### config.mk
export PLATFORM = asap7
export DESIGN_NAME = issue_scoreboard_flat
export DESIGN_NICKNAME = d
export VERILOG_FILES = /design/src/rtl/issue_scoreboard_if.sv /design/src/rtl/issue_scoreboard.sv /design/src/flat_wrapper.sv
export SDC_FILE = /design/constraint.sdc
export NUM_CORES = 1
export LEC_CHECK = 0
export ABC_AREA = 0
export BUFFER_PORTS_ARGS = -buffer_cell BUFx2_ASAP7_75t_R
export CAP_MARGIN = 5
export CORE_MARGIN = 1
export CORE_UTILIZATION = 30
export CORNER = BC
export DETAILED_ROUTE_END_ITERATION = 12
export PLACE_DENSITY = 0.49
export SLEW_MARGIN = 20
export SYNTH_ARGS = -nofsm -noshare
export SYNTH_HDL_FRONTEND = slang
export SYNTH_SLANG_ARGS = --single-unit
### constraint.sdc
# times in ps, capacitances in fF
create_clock -name clk -period 583 [get_ports clk]
set_input_delay 116.6 -clock clk [delete_from_list [all_inputs] [get_ports clk]]
set_output_delay 116.6 -clock clk [all_outputs]
set_load 2 [all_outputs]
### src/rtl/issue_scoreboard_if.sv
// Decode-to-issue and issue-to-execute handshake bundle for issue_scoreboard.
// The slave modport is the issue stage; master is the decode/execute side driving it.
interface issue_scoreboard_if #(
    parameter int NUM_REGS  = 16,
    parameter int PAYLOAD_W = 128
);
    localparam int AW = $clog2(NUM_REGS);

    logic                 dec_valid;
    logic                 dec_ready;
    logic [AW-1:0]        dec_rs1_addr;
    logic                 dec_rs1_used;
    logic [AW-1:0]        dec_rs2_addr;
    logic                 dec_rs2_used;
    logic [AW-1:0]        dec_rd_addr;
    logic                 dec_rd_we;
    logic [AW-1:0]        dec_rd2_addr;
    logic                 dec_rd2_we;
    logic                 dec_is_branch;
    logic                 dec_is_halt;
    logic [PAYLOAD_W-1:0] dec_payload;
    logic                 iss_valid;
    logic                 iss_ready;
    logic [PAYLOAD_W-1:0] iss_payload;

    modport master (
        output dec_valid, dec_rs1_addr, dec_rs1_used, dec_rs2_addr, dec_rs2_used,
               dec_rd_addr, dec_rd_we, dec_rd2_addr, dec_rd2_we, dec_is_branch,
               dec_is_halt, dec_payload, iss_ready,
        input  dec_ready, iss_valid, iss_payload
    );

    modport slave (
        input  dec_valid, dec_rs1_addr, dec_rs1_used, dec_rs2_addr, dec_rs2_used,
               dec_rd_addr, dec_rd_we, dec_rd2_addr, dec_rd2_we, dec_is_branch,
               dec_is_halt, dec_payload, iss_ready,
        output dec_ready, iss_valid, iss_payload
    );
endinterface

### src/rtl/issue_scoreboard.sv
// Issue stage: per-register pending-write scoreboard, branch/halt serialisation, one-entry output reg.
// Optional macro SB_WB_BYPASS_EN lets same-cycle writebacks clear hazards before the counters update.
module issue_scoreboard #(
    parameter int NUM_REGS  = 16,
    parameter int CNT_W     = 2,
    parameter int PAYLOAD_W = 128
) (
    input  logic                        clk,
    input  logic                        rst,
    input  logic                        flush,
    issue_scoreboard_if.slave           bus,
    input  logic                        wb_rd_we,
    input  logic [$clog2(NUM_REGS)-1:0] wb_rd_addr,
    input  logic                        wb_rd2_we,
    input  logic [$clog2(NUM_REGS)-1:0] wb_rd2_addr,
    input  logic                        branch_resolved,
    output logic                        halted,
    output logic                        err_underflow,
    output logic [15:0]                 stall_cnt
);
    localparam int AW = $clog2(NUM_REGS);
    localparam logic [CNT_W-1:0] CNT_MAX    = '1;
    localparam logic [CNT_W-1:0] CNT_MAX_M1 = CNT_MAX - 1'b1;

    typedef logic [CNT_W+1:0] wide_t;
    typedef enum logic [1:0] {S_RUN, S_BR_WAIT, S_HALTED} state_t;

    state_t               state_reg, state_next;
    logic [CNT_W-1:0]     cnt_reg  [NUM_REGS];
    logic [CNT_W-1:0]     cnt_next [NUM_REGS];
    logic [CNT_W-1:0]     eff_cnt  [NUM_REGS];
    logic [NUM_REGS-1:0]  under;
    logic                 iss_valid_reg;
    logic [PAYLOAD_W-1:0] iss_payload_reg;
    logic                 err_underflow_reg;
    logic [15:0]          stall_cnt_reg;
    logic                 hazard;
    logic                 issue_ok;
    logic                 accept;

    // Per-register net update: accepted writes add, writeback ports subtract, all in one sum.
    generate
        for (genvar gi = 0; gi < NUM_REGS; gi++) begin : g_cnt
            wide_t inc_w, dec_w, sum_w, cur_w;
            assign cur_w = wide_t'(cnt_reg[gi]);
            assign inc_w = wide_t'(accept & bus.dec_rd_we  & (bus.dec_rd_addr  == AW'(gi)))
                         + wide_t'(accept & bus.dec_rd2_we & (bus.dec_rd2_addr == AW'(gi)));
            assign dec_w = wide_t'(wb_rd_we  & (wb_rd_addr  == AW'(gi)))
                         + wide_t'(wb_rd2_we & (wb_rd2_addr == AW'(gi)));
            assign sum_w = cur_w + inc_w;
            assign under[gi]    = (sum_w < dec_w);
            assign cnt_next[gi] = under[gi] ? '0 : CNT_W'(sum_w - dec_w);
`ifdef SB_WB_BYPASS_EN
            assign eff_cnt[gi] = (cur_w < dec_w) ? '0 : CNT_W'(cur_w - dec_w);
`else
            assign eff_cnt[gi] = cnt_reg[gi];
`endif
        end
    endgenerate

    always_comb begin
        hazard = (bus.dec_rs1_used && eff_cnt[bus.dec_rs1_addr] != '0)
              || (bus.dec_rs2_used && eff_cnt[bus.dec_rs2_addr] != '0)
              || (bus.dec_rd_we    && eff_cnt[bus.dec_rd_addr]  == CNT_MAX)
              || (bus.dec_rd2_we   && eff_cnt[bus.dec_rd2_addr] == CNT_MAX)
              || (bus.dec_rd_we && bus.dec_rd2_we && bus.dec_rd_addr == bus.dec_rd2_addr
                  && eff_cnt[bus.dec_rd_addr] >= CNT_MAX_M1);
        issue_ok = (state_reg == S_RUN) && !flush && !hazard && (!iss_valid_reg || bus.iss_ready);
        accept   = bus.dec_valid && issue_ok;
    end

    always_comb begin
        state_next = state_reg;
        case (state_reg)
            S_RUN: begin
                if (accept && bus.dec_is_halt)        state_next = S_HALTED;
                else if (accept && bus.dec_is_branch) state_next = S_BR_WAIT;
            end
            S_BR_WAIT: if (branch_resolved || flush) state_next = S_RUN;
            S_HALTED:  state_next = S_HALTED;
            default:   state_next = S_RUN;
        endcase
    end

    always_ff @(posedge clk or posedge rst) begin
        if (rst) begin
            state_reg         <= S_RUN;
            iss_valid_reg     <= 1'b0;
            iss_payload_reg   <= '0;
            err_underflow_reg <= 1'b0;
            stall_cnt_reg     <= '0;
            for (int i = 0; i < NUM_REGS; i++) cnt_reg[i] <= '0;
        end else begin
            state_reg <= state_next;
            cnt_reg   <= cnt_next;
            if (|under) err_underflow_reg <= 1'b1;
            if (bus.dec_valid && !issue_ok && stall_cnt_reg != 16'hFFFF)
                stall_cnt_reg <= stall_cnt_reg + 16'd1;
            // accept is impossible under flush, so flush naturally wins
            if (flush) begin
                iss_valid_reg <= 1'b0;
            end else if (accept) begin
                iss_valid_reg   <= 1'b1;
                iss_payload_reg <= bus.dec_payload;
            end else if (iss_valid_reg && bus.iss_ready) begin
                iss_valid_reg <= 1'b0;
            end
        end
    end

    assign bus.dec_ready   = issue_ok;
    assign bus.iss_valid   = iss_valid_reg;
    assign bus.iss_payload = iss_payload_reg;
    assign halted          = (state_reg == S_HALTED);
    assign err_underflow   = err_underflow_reg;
    assign stall_cnt       = stall_cnt_reg;
endmodule
### src/flat_wrapper.sv
// flat-port wrapper written by rule: the top's interface ports become plain ports
module issue_scoreboard_flat 
#(
    parameter int NUM_REGS  = 16,
    parameter int CNT_W     = 2,
    parameter int PAYLOAD_W = 128
)
  (clk, rst, flush, wb_rd_we, wb_rd_addr, wb_rd2_we, wb_rd2_addr, branch_resolved, halted, err_underflow, stall_cnt, bus_dec_valid, bus_dec_rs1_addr, bus_dec_rs1_used, bus_dec_rs2_addr, bus_dec_rs2_used, bus_dec_rd_addr, bus_dec_rd_we, bus_dec_rd2_addr, bus_dec_rd2_we, bus_dec_is_branch, bus_dec_is_halt, bus_dec_payload, bus_iss_ready, bus_dec_ready, bus_iss_valid, bus_iss_payload);
  issue_scoreboard_if #(.NUM_REGS(NUM_REGS), .PAYLOAD_W(PAYLOAD_W)) bus_i ();
  input  logic clk;
  input  logic rst;
  input  logic flush;
  input  logic wb_rd_we;
  input  logic [$clog2(NUM_REGS)-1:0] wb_rd_addr;
  input  logic wb_rd2_we;
  input  logic [$clog2(NUM_REGS)-1:0] wb_rd2_addr;
  input  logic branch_resolved;
  output logic halted;
  output logic err_underflow;
  output logic [15:0] stall_cnt;
  input wire logic [$bits(bus_i.dec_valid)-1:0] bus_dec_valid;
  input wire logic [$bits(bus_i.dec_rs1_addr)-1:0] bus_dec_rs1_addr;
  input wire logic [$bits(bus_i.dec_rs1_used)-1:0] bus_dec_rs1_used;
  input wire logic [$bits(bus_i.dec_rs2_addr)-1:0] bus_dec_rs2_addr;
  input wire logic [$bits(bus_i.dec_rs2_used)-1:0] bus_dec_rs2_used;
  input wire logic [$bits(bus_i.dec_rd_addr)-1:0] bus_dec_rd_addr;
  input wire logic [$bits(bus_i.dec_rd_we)-1:0] bus_dec_rd_we;
  input wire logic [$bits(bus_i.dec_rd2_addr)-1:0] bus_dec_rd2_addr;
  input wire logic [$bits(bus_i.dec_rd2_we)-1:0] bus_dec_rd2_we;
  input wire logic [$bits(bus_i.dec_is_branch)-1:0] bus_dec_is_branch;
  input wire logic [$bits(bus_i.dec_is_halt)-1:0] bus_dec_is_halt;
  input wire logic [$bits(bus_i.dec_payload)-1:0] bus_dec_payload;
  input wire logic [$bits(bus_i.iss_ready)-1:0] bus_iss_ready;
  output wire logic [$bits(bus_i.dec_ready)-1:0] bus_dec_ready;
  output wire logic [$bits(bus_i.iss_valid)-1:0] bus_iss_valid;
  output wire logic [$bits(bus_i.iss_payload)-1:0] bus_iss_payload;
  assign bus_i.dec_valid = bus_dec_valid;
  assign bus_i.dec_rs1_addr = bus_dec_rs1_addr;
  assign bus_i.dec_rs1_used = bus_dec_rs1_used;
  assign bus_i.dec_rs2_addr = bus_dec_rs2_addr;
  assign bus_i.dec_rs2_used = bus_dec_rs2_used;
  assign bus_i.dec_rd_addr = bus_dec_rd_addr;
  assign bus_i.dec_rd_we = bus_dec_rd_we;
  assign bus_i.dec_rd2_addr = bus_dec_rd2_addr;
  assign bus_i.dec_rd2_we = bus_dec_rd2_we;
  assign bus_i.dec_is_branch = bus_dec_is_branch;
  assign bus_i.dec_is_halt = bus_dec_is_halt;
  assign bus_i.dec_payload = bus_dec_payload;
  assign bus_i.iss_ready = bus_iss_ready;
  assign bus_dec_ready = bus_i.dec_ready;
  assign bus_iss_valid = bus_i.iss_valid;
  assign bus_iss_payload = bus_i.iss_payload;
  issue_scoreboard #(.NUM_REGS(NUM_REGS), .CNT_W(CNT_W), .PAYLOAD_W(PAYLOAD_W)) u_core (.clk(clk), .rst(rst), .flush(flush), .bus(bus_i), .wb_rd_we(wb_rd_we), .wb_rd_addr(wb_rd_addr), .wb_rd2_we(wb_rd2_we), .wb_rd2_addr(wb_rd2_addr), .branch_resolved(branch_resolved), .halted(halted), .err_underflow(err_underflow), .stall_cnt(stall_cnt));
endmodule
# Word level (Yosys, flattened, before mapping)
# Index checks and enable logic that the tools add are counted.
[op_classes]
add_sub_neg = 65
n_reduce_logical = 37
muxes = 35
bitwise = 71
magnitude_cmp = 21
eq_ne = 68
[op_table]
columns = ["op", "count"]
rows = [
  ["$and A4 B1 Y4", 32],
  ["$eq A4 B4 Y1 const B", 32],
  ["$add A2 B4 Y4", 16],
  ["$add A4 B4 Y4", 16],
  ["$eq A4 B3 Y1 const B", 16],
  ["$lt A4 B4 Y1", 16],
  ["$mux W2", 27],
  ["$and A1 B1 Y1", 34],
  ["$add A1 B1 Y2", 16],
  ["$bmux W2 S4", 4],
  ["$eq A4 B2 Y1 const B", 8],
  ["$sub A2 B2 Y2", 16],
  ["$ge A5 B5 Y1 const B", 4],
  ["$not A4 Y5", 4],
  ["$add A16 B1 Y16 const B", 1],
  ["$eq A4 B1 Y1 const B", 4],
  ["$logic_and A1 B1 Y1", 16],
  ["$logic_not A4 Y1", 4],
  ["$ne A16 B16 Y1 const B", 1],
  ["$reduce_or A16 Y1", 1],
  ["$eq A2 B2 Y1 const B", 3],
  ["$logic_or A1 B1 Y1", 6],
  ["$pmux W2 S3", 1],
  ["$eq A4 B4 Y1", 1],
  ["other kinds (11)", 18],
]
[word_totals]
ff_bits = 180
output_inout_bits = 148
inputBits = 166
wordCells = 318

# Logic depth before layout (Yosys ltp)
# Gate-level depths: netlist (run 1).
[depth]
ltp_word = 20
depth_mapped = 19
depth_no_buf = 15

# Worst setup path before layout (run 1)
# OpenSTA, ideal clock, no wires.
[synth_timing]
path_type = "input to register"
start = "input port bus_dec_rs2_addr[0]"
end = "register u_core.err_underflow_reg (netlist: u_core.err_underflow)"
required_ps = 577.0
setup_time_ps = 6.0
t_arrival_ps = 523.5
n_path_buf = 3
path_stages = 16
setup_slack_ps = 53.5
cell_sequence = "BUFx3 > INVx1 > AND3x1 > OA33x2 > AOI211x1 > OR5x1 > OR5x1 > BUFx6f > BUFx12f > NOR3x1 > AND2x2 > FAx1 > MAJx2 > AO33x2 > OR4x1 > OR4x1"
[synth_via]
elab_chain_len = 20
word_cells_on_any_way = 97
classes_between = "32 x add/sub; 16 x order compare; 3 x mux; 35 x bitwise; 11 x reduce/logical"
[synth_lines]
columns = ["item", "line_no", "rtl"]
rows = [
  ["start: declaration", "flat_wrapper.sv:24", "input wire logic [$bits(bus_i.dec_rs2_addr)-1:0] bus_dec_rs2_addr;"],
  ["$not A4 Y5 (not written as such) *", "issue_scoreboard.sv:63", "|| (bus.dec_rs2_used && eff_cnt[bus.dec_rs2_addr] != '0)"],
  ["$bmux W2 S4 *", "issue_scoreboard.sv:63", ""],
  ["$mux W2 (not written as such) * (2 in a row)", "issue_scoreboard.sv:63", ""],
  ["$reduce_bool A2 Y1 *", "issue_scoreboard.sv:63", ""],
  ["$logic_and A1 B1 Y1 *", "issue_scoreboard.sv:63", ""],
  ["$logic_or A1 B1 Y1 *", "issue_scoreboard.sv:63", ""],
  ["$logic_or A1 B1 Y1 *", "issue_scoreboard.sv:64", "|| (bus.dec_rd_we && eff_cnt[bus.dec_rd_addr] == CNT_MAX)"],
  ["$logic_or A1 B1 Y1 *", "issue_scoreboard.sv:65", "|| (bus.dec_rd2_we && eff_cnt[bus.dec_rd2_addr] == CNT_MAX)"],
  ["[2 not listed]", "n/a", ""],
  ["$logic_and A1 B1 Y1 * (2 in a row)", "issue_scoreboard.sv:68", "issue_ok = (state_reg == S_RUN) && !flush && !hazard && (!iss_valid_reg || bus.iss_ready);"],
  ["$logic_and A1 B1 Y1 *", "issue_scoreboard.sv:69", "accept = bus.dec_valid && issue_ok;"],
  ["$and A1 B1 Y1, on equally long branches", "issue_scoreboard.sv:46, issue_scoreboard.sv:47", ""],
  ["$and A4 B1 Y4, on equally long branches", "issue_scoreboard.sv:46, issue_scoreboard.sv:47", ""],
  ["$add A4 B4 Y4", "issue_scoreboard.sv:47", "+ wide_t'(accept & bus.dec_rd2_we & (bus.dec_rd2_addr == AW'(gi)));"],
  ["$add A2 B4 Y4", "issue_scoreboard.sv:50", "assign sum_w = cur_w + inc_w;"],
  ["$lt A4 B4 Y1", "issue_scoreboard.sv:51", "assign under[gi] = (sum_w < dec_w);"],
  ["$reduce_or A16 Y1 *", "issue_scoreboard.sv:96", "if (|under) err_underflow_reg <= 1'b1;"],
  ["end signal: assignment", "issue_scoreboard.sv:90", "err_underflow_reg <= 1'b0;"],
  ["end signal: assignment", "issue_scoreboard.sv:96", ""],
  ["end: declaration", "issue_scoreboard.sv:35", "logic err_underflow_reg;"],
]
# Every way passes the cells marked *; elsewhere a longest branch is shown, timed or not. The select of a mux whose other input is x is not followed.
# A chain may end at the register's enable or synchronous reset.

# Worst setup path in the final report (run 1)
[layout_timing]
start = "input port bus_dec_rd_addr[1]"
end = "register u_core.err_underflow_reg (netlist: u_core.err_underflow)"
[layout_via]
elab_chain_len = 19
word_cells_on_any_way = 116
classes_between = "32 x add/sub; 17 x order compare; 17 x eq/ne; 3 x mux; 35 x bitwise; 12 x reduce/logical"
[layout_lines]
columns = ["item", "line_no", "rtl"]
rows = [
  ["start: declaration", "flat_wrapper.sv:26", "input wire logic [$bits(bus_i.dec_rd_addr)-1:0] bus_dec_rd_addr;"],
  ["$not A4 Y5 (not written as such)", "issue_scoreboard.sv:64, issue_scoreboard.sv:67", ""],
  ["$bmux W2 S4", "issue_scoreboard.sv:64, issue_scoreboard.sv:67", ""],
  ["$mux W2 (not written as such) (2 in a row)", "issue_scoreboard.sv:64, issue_scoreboard.sv:67", ""],
  ["$eq A2 B2 Y1", "issue_scoreboard.sv:64", ""],
  ["$logic_and A1 B1 Y1", "issue_scoreboard.sv:64", ""],
  ["$logic_or A1 B1 Y1", "issue_scoreboard.sv:64", ""],
  ["$logic_or A1 B1 Y1", "issue_scoreboard.sv:65", ""],
  ["$logic_or A1 B1 Y1", "issue_scoreboard.sv:66", "|| (bus.dec_rd_we && bus.dec_rd2_we && bus.dec_rd_addr == bus.dec_rd2_addr"],
  ["$logic_not A1 Y1", "issue_scoreboard.sv:68", ""],
  ["$logic_and A1 B1 Y1 (2 in a row)", "issue_scoreboard.sv:68", ""],
  ["$logic_and A1 B1 Y1", "issue_scoreboard.sv:69", ""],
  ["$and A1 B1 Y1, on equally long branches", "issue_scoreboard.sv:46, issue_scoreboard.sv:47", ""],
  ["$and A4 B1 Y4, on equally long branches", "issue_scoreboard.sv:46, issue_scoreboard.sv:47", ""],
  ["$add A4 B4 Y4", "issue_scoreboard.sv:47", ""],
  ["$add A2 B4 Y4", "issue_scoreboard.sv:50", ""],
  ["$lt A4 B4 Y1", "issue_scoreboard.sv:51", ""],
  ["$reduce_or A16 Y1 *", "issue_scoreboard.sv:96", ""],
]
# Marked as above.

==> flow_summary.toml, run 1 <==
[worst_hold_path]
hold_class = "reg -> reg"

[cts]
cts_buffer_depth = 2
cts.sinks = 180
cts-resized-gates = 0
h-tree-depth = 4
cts_tree = "done"
clock_latency_ps = 66
post-cts-setup-buffers = 0
cts_made_buffers = 17
cts_hold_buf = 0
clk_pin_slew_ps = 11
cts_root_buf = "BUFx8"

[routing]
wl_per_cell_um = 2.560
dr.pass1.iters = 4
detail-route-antenna-nets = 0
drc = 0
wl_m2_um = 1783
routed_wl_um = 4746
vias = 12458
via_per_inst = 6.720
route.m3.wl_um = 2160
dr_wl_m4_um = 553
drtIter0Drc = 295

[critical_path]
crit_path_max_fanout = 16
worstSetupPathType = "in -> reg"
crit_arrival_ps = 552
start_kind = "primary input"
cp_common_cell = "OR4x1"
cpLargestDelayFamily = "simple AND/OR/NAND/NOR gates"
slowest_stage = "OR5x2"
cp_cell_sequence = "BUFx2 > INVx1 > OA211x2 > OR4x1 > AND5x1 > OA31x2 > OR5x2 > NOR3x1 > AND2x2 > FAx1 > MAJx2 > AO33x2 > OR4x1 > OR4x1"
cp_slowest_stage_delay_ps = 60
endpoint_kind = "flip-flop"
r2r_setup_slack_ps = 115
crit_buf_inv = 2
critical_path_required_ps = 635

[floorplanning]
start_util = 0.3039
io_pins = 314
die_area_um2 = 620.4
die_h_um = 24.91
fp-row-count = 84
die_w_um = 24.91
core_area_um2 = 518.1

[finish]
diodes = 0
largest_reg_flops = 128
layout.nets = 1855
fillCellCount = 2693
layout-drive-gt1-share = 0.4591
synthToLayoutAreaGrowth_pct = 27.23
final_area_um2 = 200.3

[synth]
ys_seq_elements = 180
synth_common_cells = "239 x INVx1, 180 x DFFASRHQNx1, 135 x OR2x2"
yosys-top-cells-area = "DFFASRHQNx1 43%, OA21x2 8.6%, OR2x2 7.5%"
yosysSeqAreaShare = 0.4334
synthCells = 1191
async_flop_share = 1.000
yosysMostFrequentCell = "INVx1"
synth_cell_types = 37
synth_area_um2 = 157.4
synth.top_cell.area_share = 0.4334
synth_ff_type = "DFFASRHQNx1"
post-synth-top-area-cell = "DFFASRHQNx1"
synth_area_per_cell_um2 = 0.1322
yosys_warnings = 1

[grt]
grt_first_pass_wirelength_um = 6788
grt_max_degree = 98
grt_use_total = 0.09131
gr-total-overflow = 0
grt_pass1_vias = 10976

[flow_run]
drv_cap = 0

[timing]
slew_violations = 0
fin_crit_sh = 0.8573
slew_headroom = 0.5472
hold_violations = 0
tightestPinTransition_ps = 144.9
max_freq_mhz = 2001
finalSetupViolCount = 0
min_period_ps = 499.8
fin_skew_ps = 7.721
rsz0062_at_grt = "false"
setup-tns-final_ps = 0

[place]
portBuffers = 313
dpl.hpwl_um = 3768
gp_congestion = 0.5986
place_area_um2 = 191.6

[power]
p_leak_nw = 109.8
peakVddDrop_v = 0.002748
powerDensity_mw_per_mm2 = 12850

[status]
run_status = "finished, final reports clean"
-- logic make-up (layout without fill, tap and decap cells) --
| kind of cell | after synthesis | count (layout) | synth area share |
|---|---|---|---|
| compound gates | 255 | 255 | 0.1777 |
| buf+inv | 298 | 614 | 0.09715 |
| simple gates | 399 | 399 | 0.2305 |
| fa+ha+maj | 30 | 30 | 0.03241 |
| flops | 180 | 180 | 0.4334 |
| other cells | 1 | 180 | 0.0002778 |
| xor+xnor | 28 | 28 | 0.02852 |
-- worst paths after layout --
path	from	end	cells past startpoint
max	bus_dec_rd_addr[1]	u_core.err_underflow	14
min	u_core.stall_cnt[15]	u_core.stall_cnt[14]	1
max reg2reg	u_core.cnt_reg[13]	u_core.err_underflow	13
min reg2reg	u_core.stall_cnt[15]	u_core.stall_cnt[14]	1
max in group asynchronous	rst	u_core.cnt_reg[26]	5
min in group asynchronous	rst	u_core.bus.iss_payload[80]	2
-- layout make-up --
cell class / count / area [um^2] / area share
well taps: 168 / 4.899 / 0.02446
flip-flops and latches: 180 / 68.23 / 0.3407
repair buffers: 342 / 26.17 / 0.1307
clock inverters: 14 / 3.193 / 0.01594
tie cells: 180 / 7.873 / 0.03931
clock buffers: 18 / 5.482 / 0.02737
multi-input cells: 712 / 73.88 / 0.3688
inverters: 240 / 10.57 / 0.05277
-- cells in the final DEF, fill, tap and decap left out, types with 4 or more instances in the layout --
cell | Yosys | layout
MAJx2 | 14 | 14
AO33x2 | 4 | 4
AOI21x1 | 30 | 30
AND3x1 | 55 | 55
AOI211x1 | 9 | 9
OA211x2 | 35 | 35
AND5x1 | 8 | 8
INVx1 | 239 | 237
NOR3x1 | 4 | 4
AND2x2 | 43 | 43
AO221x1 | 4 | 4
BUFx6f | 4 | 6
OR3x1 | 34 | 34
NAND2x1 | 61 | 61
NOR2x1 | 16 | 16
OAI21x1 | 5 | 5
OA21x2 | 132 | 132
FAx1 | 16 | 16
OR4x1 | 16 | 16
BUFx3 | 5 | 21
OR5x1 | 10 | 9
AND4x1 | 15 | 15
BUFx2 | 48 | 313
DFFASRHQNx1 | 180 | 180
XNOR2x2 | 20 | 20
AO21x1 | 28 | 28
TIEHIx1 | 1 | 180
XOR2x2 | 8 | 8
BUFx16f | 0 | 18
OR2x2 | 135 | 135
-- through the flow --
step | instances | power, mW | hold slack (ps) | util | setup WS [ps]
2_1_floorplan | 1370 | 1.688 | 40.07 | - | 53.48
3_3_place_gp | 1820 | 2.061 | 40.97 | 0.3687 | 36.70
3_5_place_dp | 1822 | 2.063 | 41.97 | 0.3699 | 32.83
4_1_cts | 1854 | 2.590 | 42.11 | 0.3866 | 93.65
5_1_grt | 1854 | 2.663 | 44.43 | 0.3866 | 78.85
6_report | 1854 | 2.573 | 42.07 | 0.3866 | 83.21
-- metal layers --
layer | track usage | part of all wire | vias to the layer above
M7 | 0 | 0 | -
M6 | 0 | 0 | 0
M5 | 0.03172 | 0.052 | 0
M4 | 0.04324 | 0.12 | 201
M3 | 0.1748 | 0.46 | 791
M2 | 0.2000 | 0.38 | 6874
M1 | - | - | 4592
-- where the power goes --
part	leakage, nW	total (mW)	switching, mW	internal [mW]
Sequential	21.5	0.931	0.137	0.793
Clock	6.83	0.523	0.231	0.292
Combinational	81.5	1.12	0.553	0.567
Total	110	2.57	0.921	1.65
(Power assumes the default switching activity.)
==> inputs of run 2 (changes only) <==
--- a/config.mk
+++ b/config.mk
@@ -12,7 +12,7 @@
 export CORE_UTILIZATION = 30
 export CORNER = BC
 export DETAILED_ROUTE_END_ITERATION = 12
-export PLACE_DENSITY = 0.49
+export PLACE_DENSITY = 0.5
 export SLEW_MARGIN = 20
 export SYNTH_ARGS = -nofsm -noshare
 export SYNTH_HDL_FRONTEND = slang
==> constraint.sdc (replaced) <==
# times in ps, capacitances in fF
create_clock -name clk -period 455 [get_ports clk]
set_input_delay 91 -clock clk [delete_from_list [all_inputs] [get_ports clk]]
set_output_delay 91 -clock clk [all_outputs]
set_load 2 [all_outputs]
==> flow_summary.toml, run 2 (synthesis gave the netlist of run 1 again) <==
[finish]
final_cell_mix = "315 x BUFx2, 236 x INVx1, 180 x DFFASRHQNx1, 180 x TIEHIx1, 135 x OR2x2"
diodes = 0
layout.nets = 1915
layout-drive-gt1-share = 0.4794
final_area_um2 = 205.0
layout_commonest_cell = "BUFx2"
fillCellCount = 2702
synthToLayoutAreaGrowth_pct = 30.22
final_core_util = 0.3957
largest_reg_flops = 128
final_cell_count_no_fill = 1914

[place]
gp_congestion = 0.6112
place_inst = 1879
portBuffers = 313
place_area_um2 = 196.8
dpl.hpwl_um = 3678

[critical_path]
r2r_cells = 14
worstReg2RegEnd = "u_core.err_underflow"
worstSetupPathType = "reg -> reg"
cp_slowest_stage_delay_ps = 63
crit_path_max_fanout = 7
r2r_setup_slack_ps = 12
cp_cell_sequence = "AND3x1 > AOI211x1 > OR3x1 > AND4x1 > OR5x1 > OR5x2 > BUFx3 > NOR2x2 > AND4x1 > FAx1 > MAJx2 > AO33x2 > OR5x1 > OR4x1"
start_kind = "flip-flop"
critical_path_required_ps = 510
crit_arrival_ps = 498
endpoint_kind = "flip-flop"
slowest_stage = "DFFASRHQNx1"
r2r-start = "u_core.cnt_reg[13]"

[cts]
post-cts-setup-buffers = 0
cts_tree = "done"
cts-resized-gates = 0
cts_made_buffers = 17
cts_root_buf = "BUFx8"
cts.sinks = 180
clk_pin_slew_ps = 11
cts_buffer_depth = 2
cts_hold_buf = 0
h-tree-depth = 4
clock_latency_ps = 63

[power]
p_leak_nw = 116.2
peakVddDrop_v = 0.003958
powerDensity_mw_per_mm2 = 16230

[timing]
hold_violations = 0
fin_crit_sh = 0.9737
tightestPinTransition_ps = 155.8
slew_violations = 0
fin_skew_ps = 6.539
finalSetupViolCount = 0
slew_headroom = 0.5131
min_period_ps = 443.0
max_freq_mhz = 2257
rsz0062_at_grt = "false"

[grt]
grt_first_pass_wirelength_um = 6708
grt_use_total = 0.08930
grt_max_degree = 130
grt_pass1_vias = 11282
gr-total-overflow = 0

[routing]
drtIter0Drc = 266
vias = 12715
drc = 0
detail-route-antenna-nets = 0
via_per_inst = 6.643
wl_per_cell_um = 2.421
dr.pass1.iters = 4
routed_wl_um = 4633

[floorplanning]
die_w_um = 24.91
io_pins = 314
die_area_um2 = 620.4
start_util = 0.3039
die_h_um = 24.91
fp-row-count = 84
core_area_um2 = 518.1

[flow_run]
drv_cap = 0

[status]
run_status = "finished, final reports clean"

[worst_hold_path]
hold_class = "in -> async"
-- run 2: cell count changes in the layout (fill, tap and decap cells not counted), sizes merged --
cell | before | now
CKINVDC | 8 | 2
INV | 246 | 248
BUF | 360 | 424
-- run 2: final cells by class --
cell class                      instances  area [um^2]  share of cell area
Clock inverter                         10        1.443            0.007041
Timing Repair Buffer                  402        31.77              0.1550
Sequential cell                       180        68.23              0.3328
Multi-Input combinational cell        712        74.12              0.3616
Inverter                              240        10.63             0.05185
Tie cell                              180        7.873             0.03840
Tap cell                              168        4.899             0.02390
Clock buffer                           22        6.036             0.02944
-- run 2: per-layer routing --
layer  vias to the layer above  GRT usage  wire length, um
M7                           -          0                0
M6                           0          0                0
M5                           0    0.02846              221
M4                         200    0.03430              473
M3                         771     0.1739             2146
M2                        7030     0.2017             1791
M1                        4714          -                -
-- run 2: metrics by stage --
stage	worst slack, ps	setup TNS, ps	total power [mW]	hold slack (ps)
5_1_grt	4.161	0	3.444	38.12
3_5_place_dp	-36.59	-99.49	2.678	42.27
3_3_place_gp	-33.28	-90.56	2.675	41.68
6_report	11.96	0	3.327	41.57
4_1_cts	11.71	0	3.349	36.09
2_1_floorplan	-37.36	-44.74	2.167	40.07
-- run 2: worst max-delay path by stage --
stage                              startpoint                    to  slack, ps  cells after the start
after floorplan           bus_dec_rd2_addr[1]  u_core.err_underflow        -37                     17
after CTS                  u_core.cnt_reg[13]  u_core.err_underflow         12                     14
after detailed placement   bus_dec_rd_addr[0]  u_core.err_underflow        -37                     16
after global placement     bus_dec_rd_addr[0]  u_core.err_underflow        -33                     16
after global routing       u_core.cnt_reg[13]  u_core.err_underflow          4                     14
final                      u_core.cnt_reg[13]  u_core.err_underflow         12                     14
-- run 2: report_power, final --
group	switching (mW)	internal, mW	leakage (nW)
registers	0.162	1.02	21.5
clock network	0.272	0.392	6.79
logic	0.724	0.759	87.9
total	1.16	2.17	116
-- run 2: critical path: cells and delay by family (launching register included) --
kind / cells / cell delay, ps
buffers and inverters: 1 / 25
AOI/OAI and AO/OA: 2 / 36
and+or+nand+nor: 9 / 234
DFF: 1 / 63
adders and majority gates: 2 / 70
==> inputs of run 3 (changes only) <==
==> constraint.sdc (replaced) <==
# times in ps, capacitances in fF
create_clock -name clk -period 390 [get_ports clk]
set_input_delay 78 -clock clk [delete_from_list [all_inputs] [get_ports clk]]
set_output_delay 78 -clock clk [all_outputs]
set_load 2 [all_outputs]
==> flow_summary.toml, run 3 (synthesis gave the netlist of run 1 again) <==
[place]
dpl.hpwl_um = 3889
place_area_um2 = 204.6
portBuffers = 313
gp_congestion = 0.5904
place_inst = 1958

[timing]
setup-tns-final_ps = -148.5
rsz0062_at_grt = "true"
fin_crit_sh = 1.108
slew_violations = 0
min_period_ps = 432.1
setup_ws_ps = -42.13
slew_headroom = 0.3354
fin_skew_ps = 7.084
hold_violations = 0
tightestPinTransition_ps = 212.7
max_freq_mhz = 2314
finalSetupViolCount = 17

[power]
pwr-share-comb = 0.477
clkPwrFrac = 0.196
power.total_mw = 4.092
power.switching_mw = 1.420
p_leak_nw = 128.7
powerDensity_mw_per_mm2 = 18910
peakVddDrop_v = 0.005122
seq_power_share = 0.327
internal_power_mw = 2.672
swShare = 0.3470

[critical_path]
crit_arrival_ps = 486
cp_cell_sequence = "BUFx3 > NAND2x1 > OA211x2 > OR4x1 > AND4x1 > OA21x2 > OR5x2 > BUFx6f > NOR3x2 > AND2x4 > FAx1 > BUFx3 > MAJx2 > AO33x2 > OR5x1 > OR4x1"
worstSetupPathType = "reg -> reg"
crit_path_max_fanout = 7
start_kind = "flip-flop"
slowest_stage = "DFFASRHQNx1"
endpoint_kind = "flip-flop"
cp_slowest_stage_delay_ps = 58
critical_path_required_ps = 444

[floorplanning]
start_util = 0.3039
fp-row-count = 84
die_w_um = 24.91
io_pins = 314
die_area_um2 = 620.4
die_h_um = 24.91
core_area_um2 = 518.1

[status]
violations = "negative setup slack"
run_status = "complete, but fails checks"

[finish]
layout_commonest_cell = "BUFx2"
largest_reg_flops = 128
layout-drive-gt1-share = 0.5128
layout.nets = 2008
final_core_util = 0.4176
final_cell_mix = "314 x BUFx2, 228 x INVx1, 180 x DFFASRHQNx1, 180 x TIEHIx1, 144 x BUFx3"
synthToLayoutAreaGrowth_pct = 37.42
diodes = 0
final_area_um2 = 216.4
final_cell_count_no_fill = 2007

[routing]
routed_wl_um = 4867
route.m3.wl_um = 2200
dr.pass1.iters = 4
via_per_inst = 6.487
dr_wl_m4_um = 494
wl_m2_um = 1973
vias = 13019
wl_per_cell_um = 2.425
drtIter0Drc = 259
drc = 0
detail-route-antenna-nets = 0

[cts]
h-tree-depth = 4
cts_buffer_depth = 2
cts.sinks = 180
cts_tree = "done"
clk_pin_slew_ps = 13
cts_root_buf = "BUFx8"
cts_made_buffers = 17
cts_hold_buf = 0
clock_latency_ps = 63

[worst_hold_path]
hold_class = "in -> async"

[grt]
grt_pass1_vias = 11663
grt_first_pass_wirelength_um = 7054
grt_use_total = 0.09414
gr-total-overflow = 0
grt_max_degree = 61

[flow_run]
drv_cap = 0
==> run 3: cell types whose count changed in the layout (fill, tap and decap cells not counted), moves of 2 or more <==
| cell | before | now |
|---|---|---|
| BUFx3 | 75 | 144 |
| BUFx6f | 12 | 34 |
| AND2x2 | 42 | 32 |
| AND2x4 | 1 | 11 |
| INVx1 | 236 | 228 |
| INVx2 | 0 | 8 |
| BUFx4 | 0 | 2 |
| NAND2x1 | 60 | 58 |
| NAND2x2 | 1 | 3 |
| NOR3x1 | 3 | 1 |
| NOR3x2 | 1 | 3 |
==> run 3: per-layer routing <==
metal | GRT usage | share of wire | vias up
M1 | - | - | 4895
M2 | 0.2229 | 0.41 | 7159
M3 | 0.1780 | 0.45 | 786
M4 | 0.03868 | 0.10 | 179
M5 | 0.02310 | 0.041 | 0
M6 | 0 | 0 | 0
M7 | 0 | 0 | -
==> run 3: critical path, delay by kind of cell (launching register included) <==
kind	cells	cell delay, ps
compound gates	3	66
fa+ha+maj	2	50
buf+inv	3	62
flops	1	58
simple gates	8	181
==> run 3: final cells by class <==
cell class / instances / area [um^2]
flip-flops and latches: 180 / 68.23
repair buffers: 495 / 41.16
fillers: 2713 / 301.7
tie cells: 180 / 7.873
clock inverters: 11 / 2.260
clock buffers: 21 / 6.022
inverters: 240 / 10.76
multi-input cells: 712 / 75.15
well taps: 168 / 4.899
==> run 3: final timing paths <==
check,start,to,slack [ps],cells past startpoint
max,u_core.cnt_reg[9],u_core.err_underflow,-42,16
max in group asynchronous,rst,u_core.bus.iss_payload[109],238,3
min in group clk,bus_dec_is_halt,u_core.state_reg[1],34,2
min reg2reg,u_core.stall_cnt[15],u_core.stall_cnt[14],43,1
max reg2reg,u_core.cnt_reg[9],u_core.err_underflow,-42,16
min,rst,u_core.stall_cnt[5],25,2
==> run 3: repair_timing <==
action,CTS,global route
setup buffers,13,7
endpoints found under the setup margin,79,127
gates resized for setup,29,15
pin swaps,39,28
cloned,0,2
==> run 3: power by group through the flow <==
stage / Combinational, mW / Sequential, mW / Clock [mW]
floorplan: 1.16 / 1.36 / 0
global placement: 1.90 / 1.36 / 0
detailed placement: 1.90 / 1.36 / 0
CTS: 1.94 / 1.34 / 0.812
global route: 2.04 / 1.36 / 0.838
finish: 1.95 / 1.34 / 0.801
==> run 3: metrics by stage <==
| stage | hold WS, ps | setup slack (ps) |
|---|---|---|
| floorplan | 40.07 | -89.36 |
| CTS | 29.33 | -41.95 |
| global placement | 42.56 | -86.81 |
| detailed placement | 43.24 | -89.92 |
| global route | 25.88 | -48.82 |
| finish | 25.00 | -42.13 |
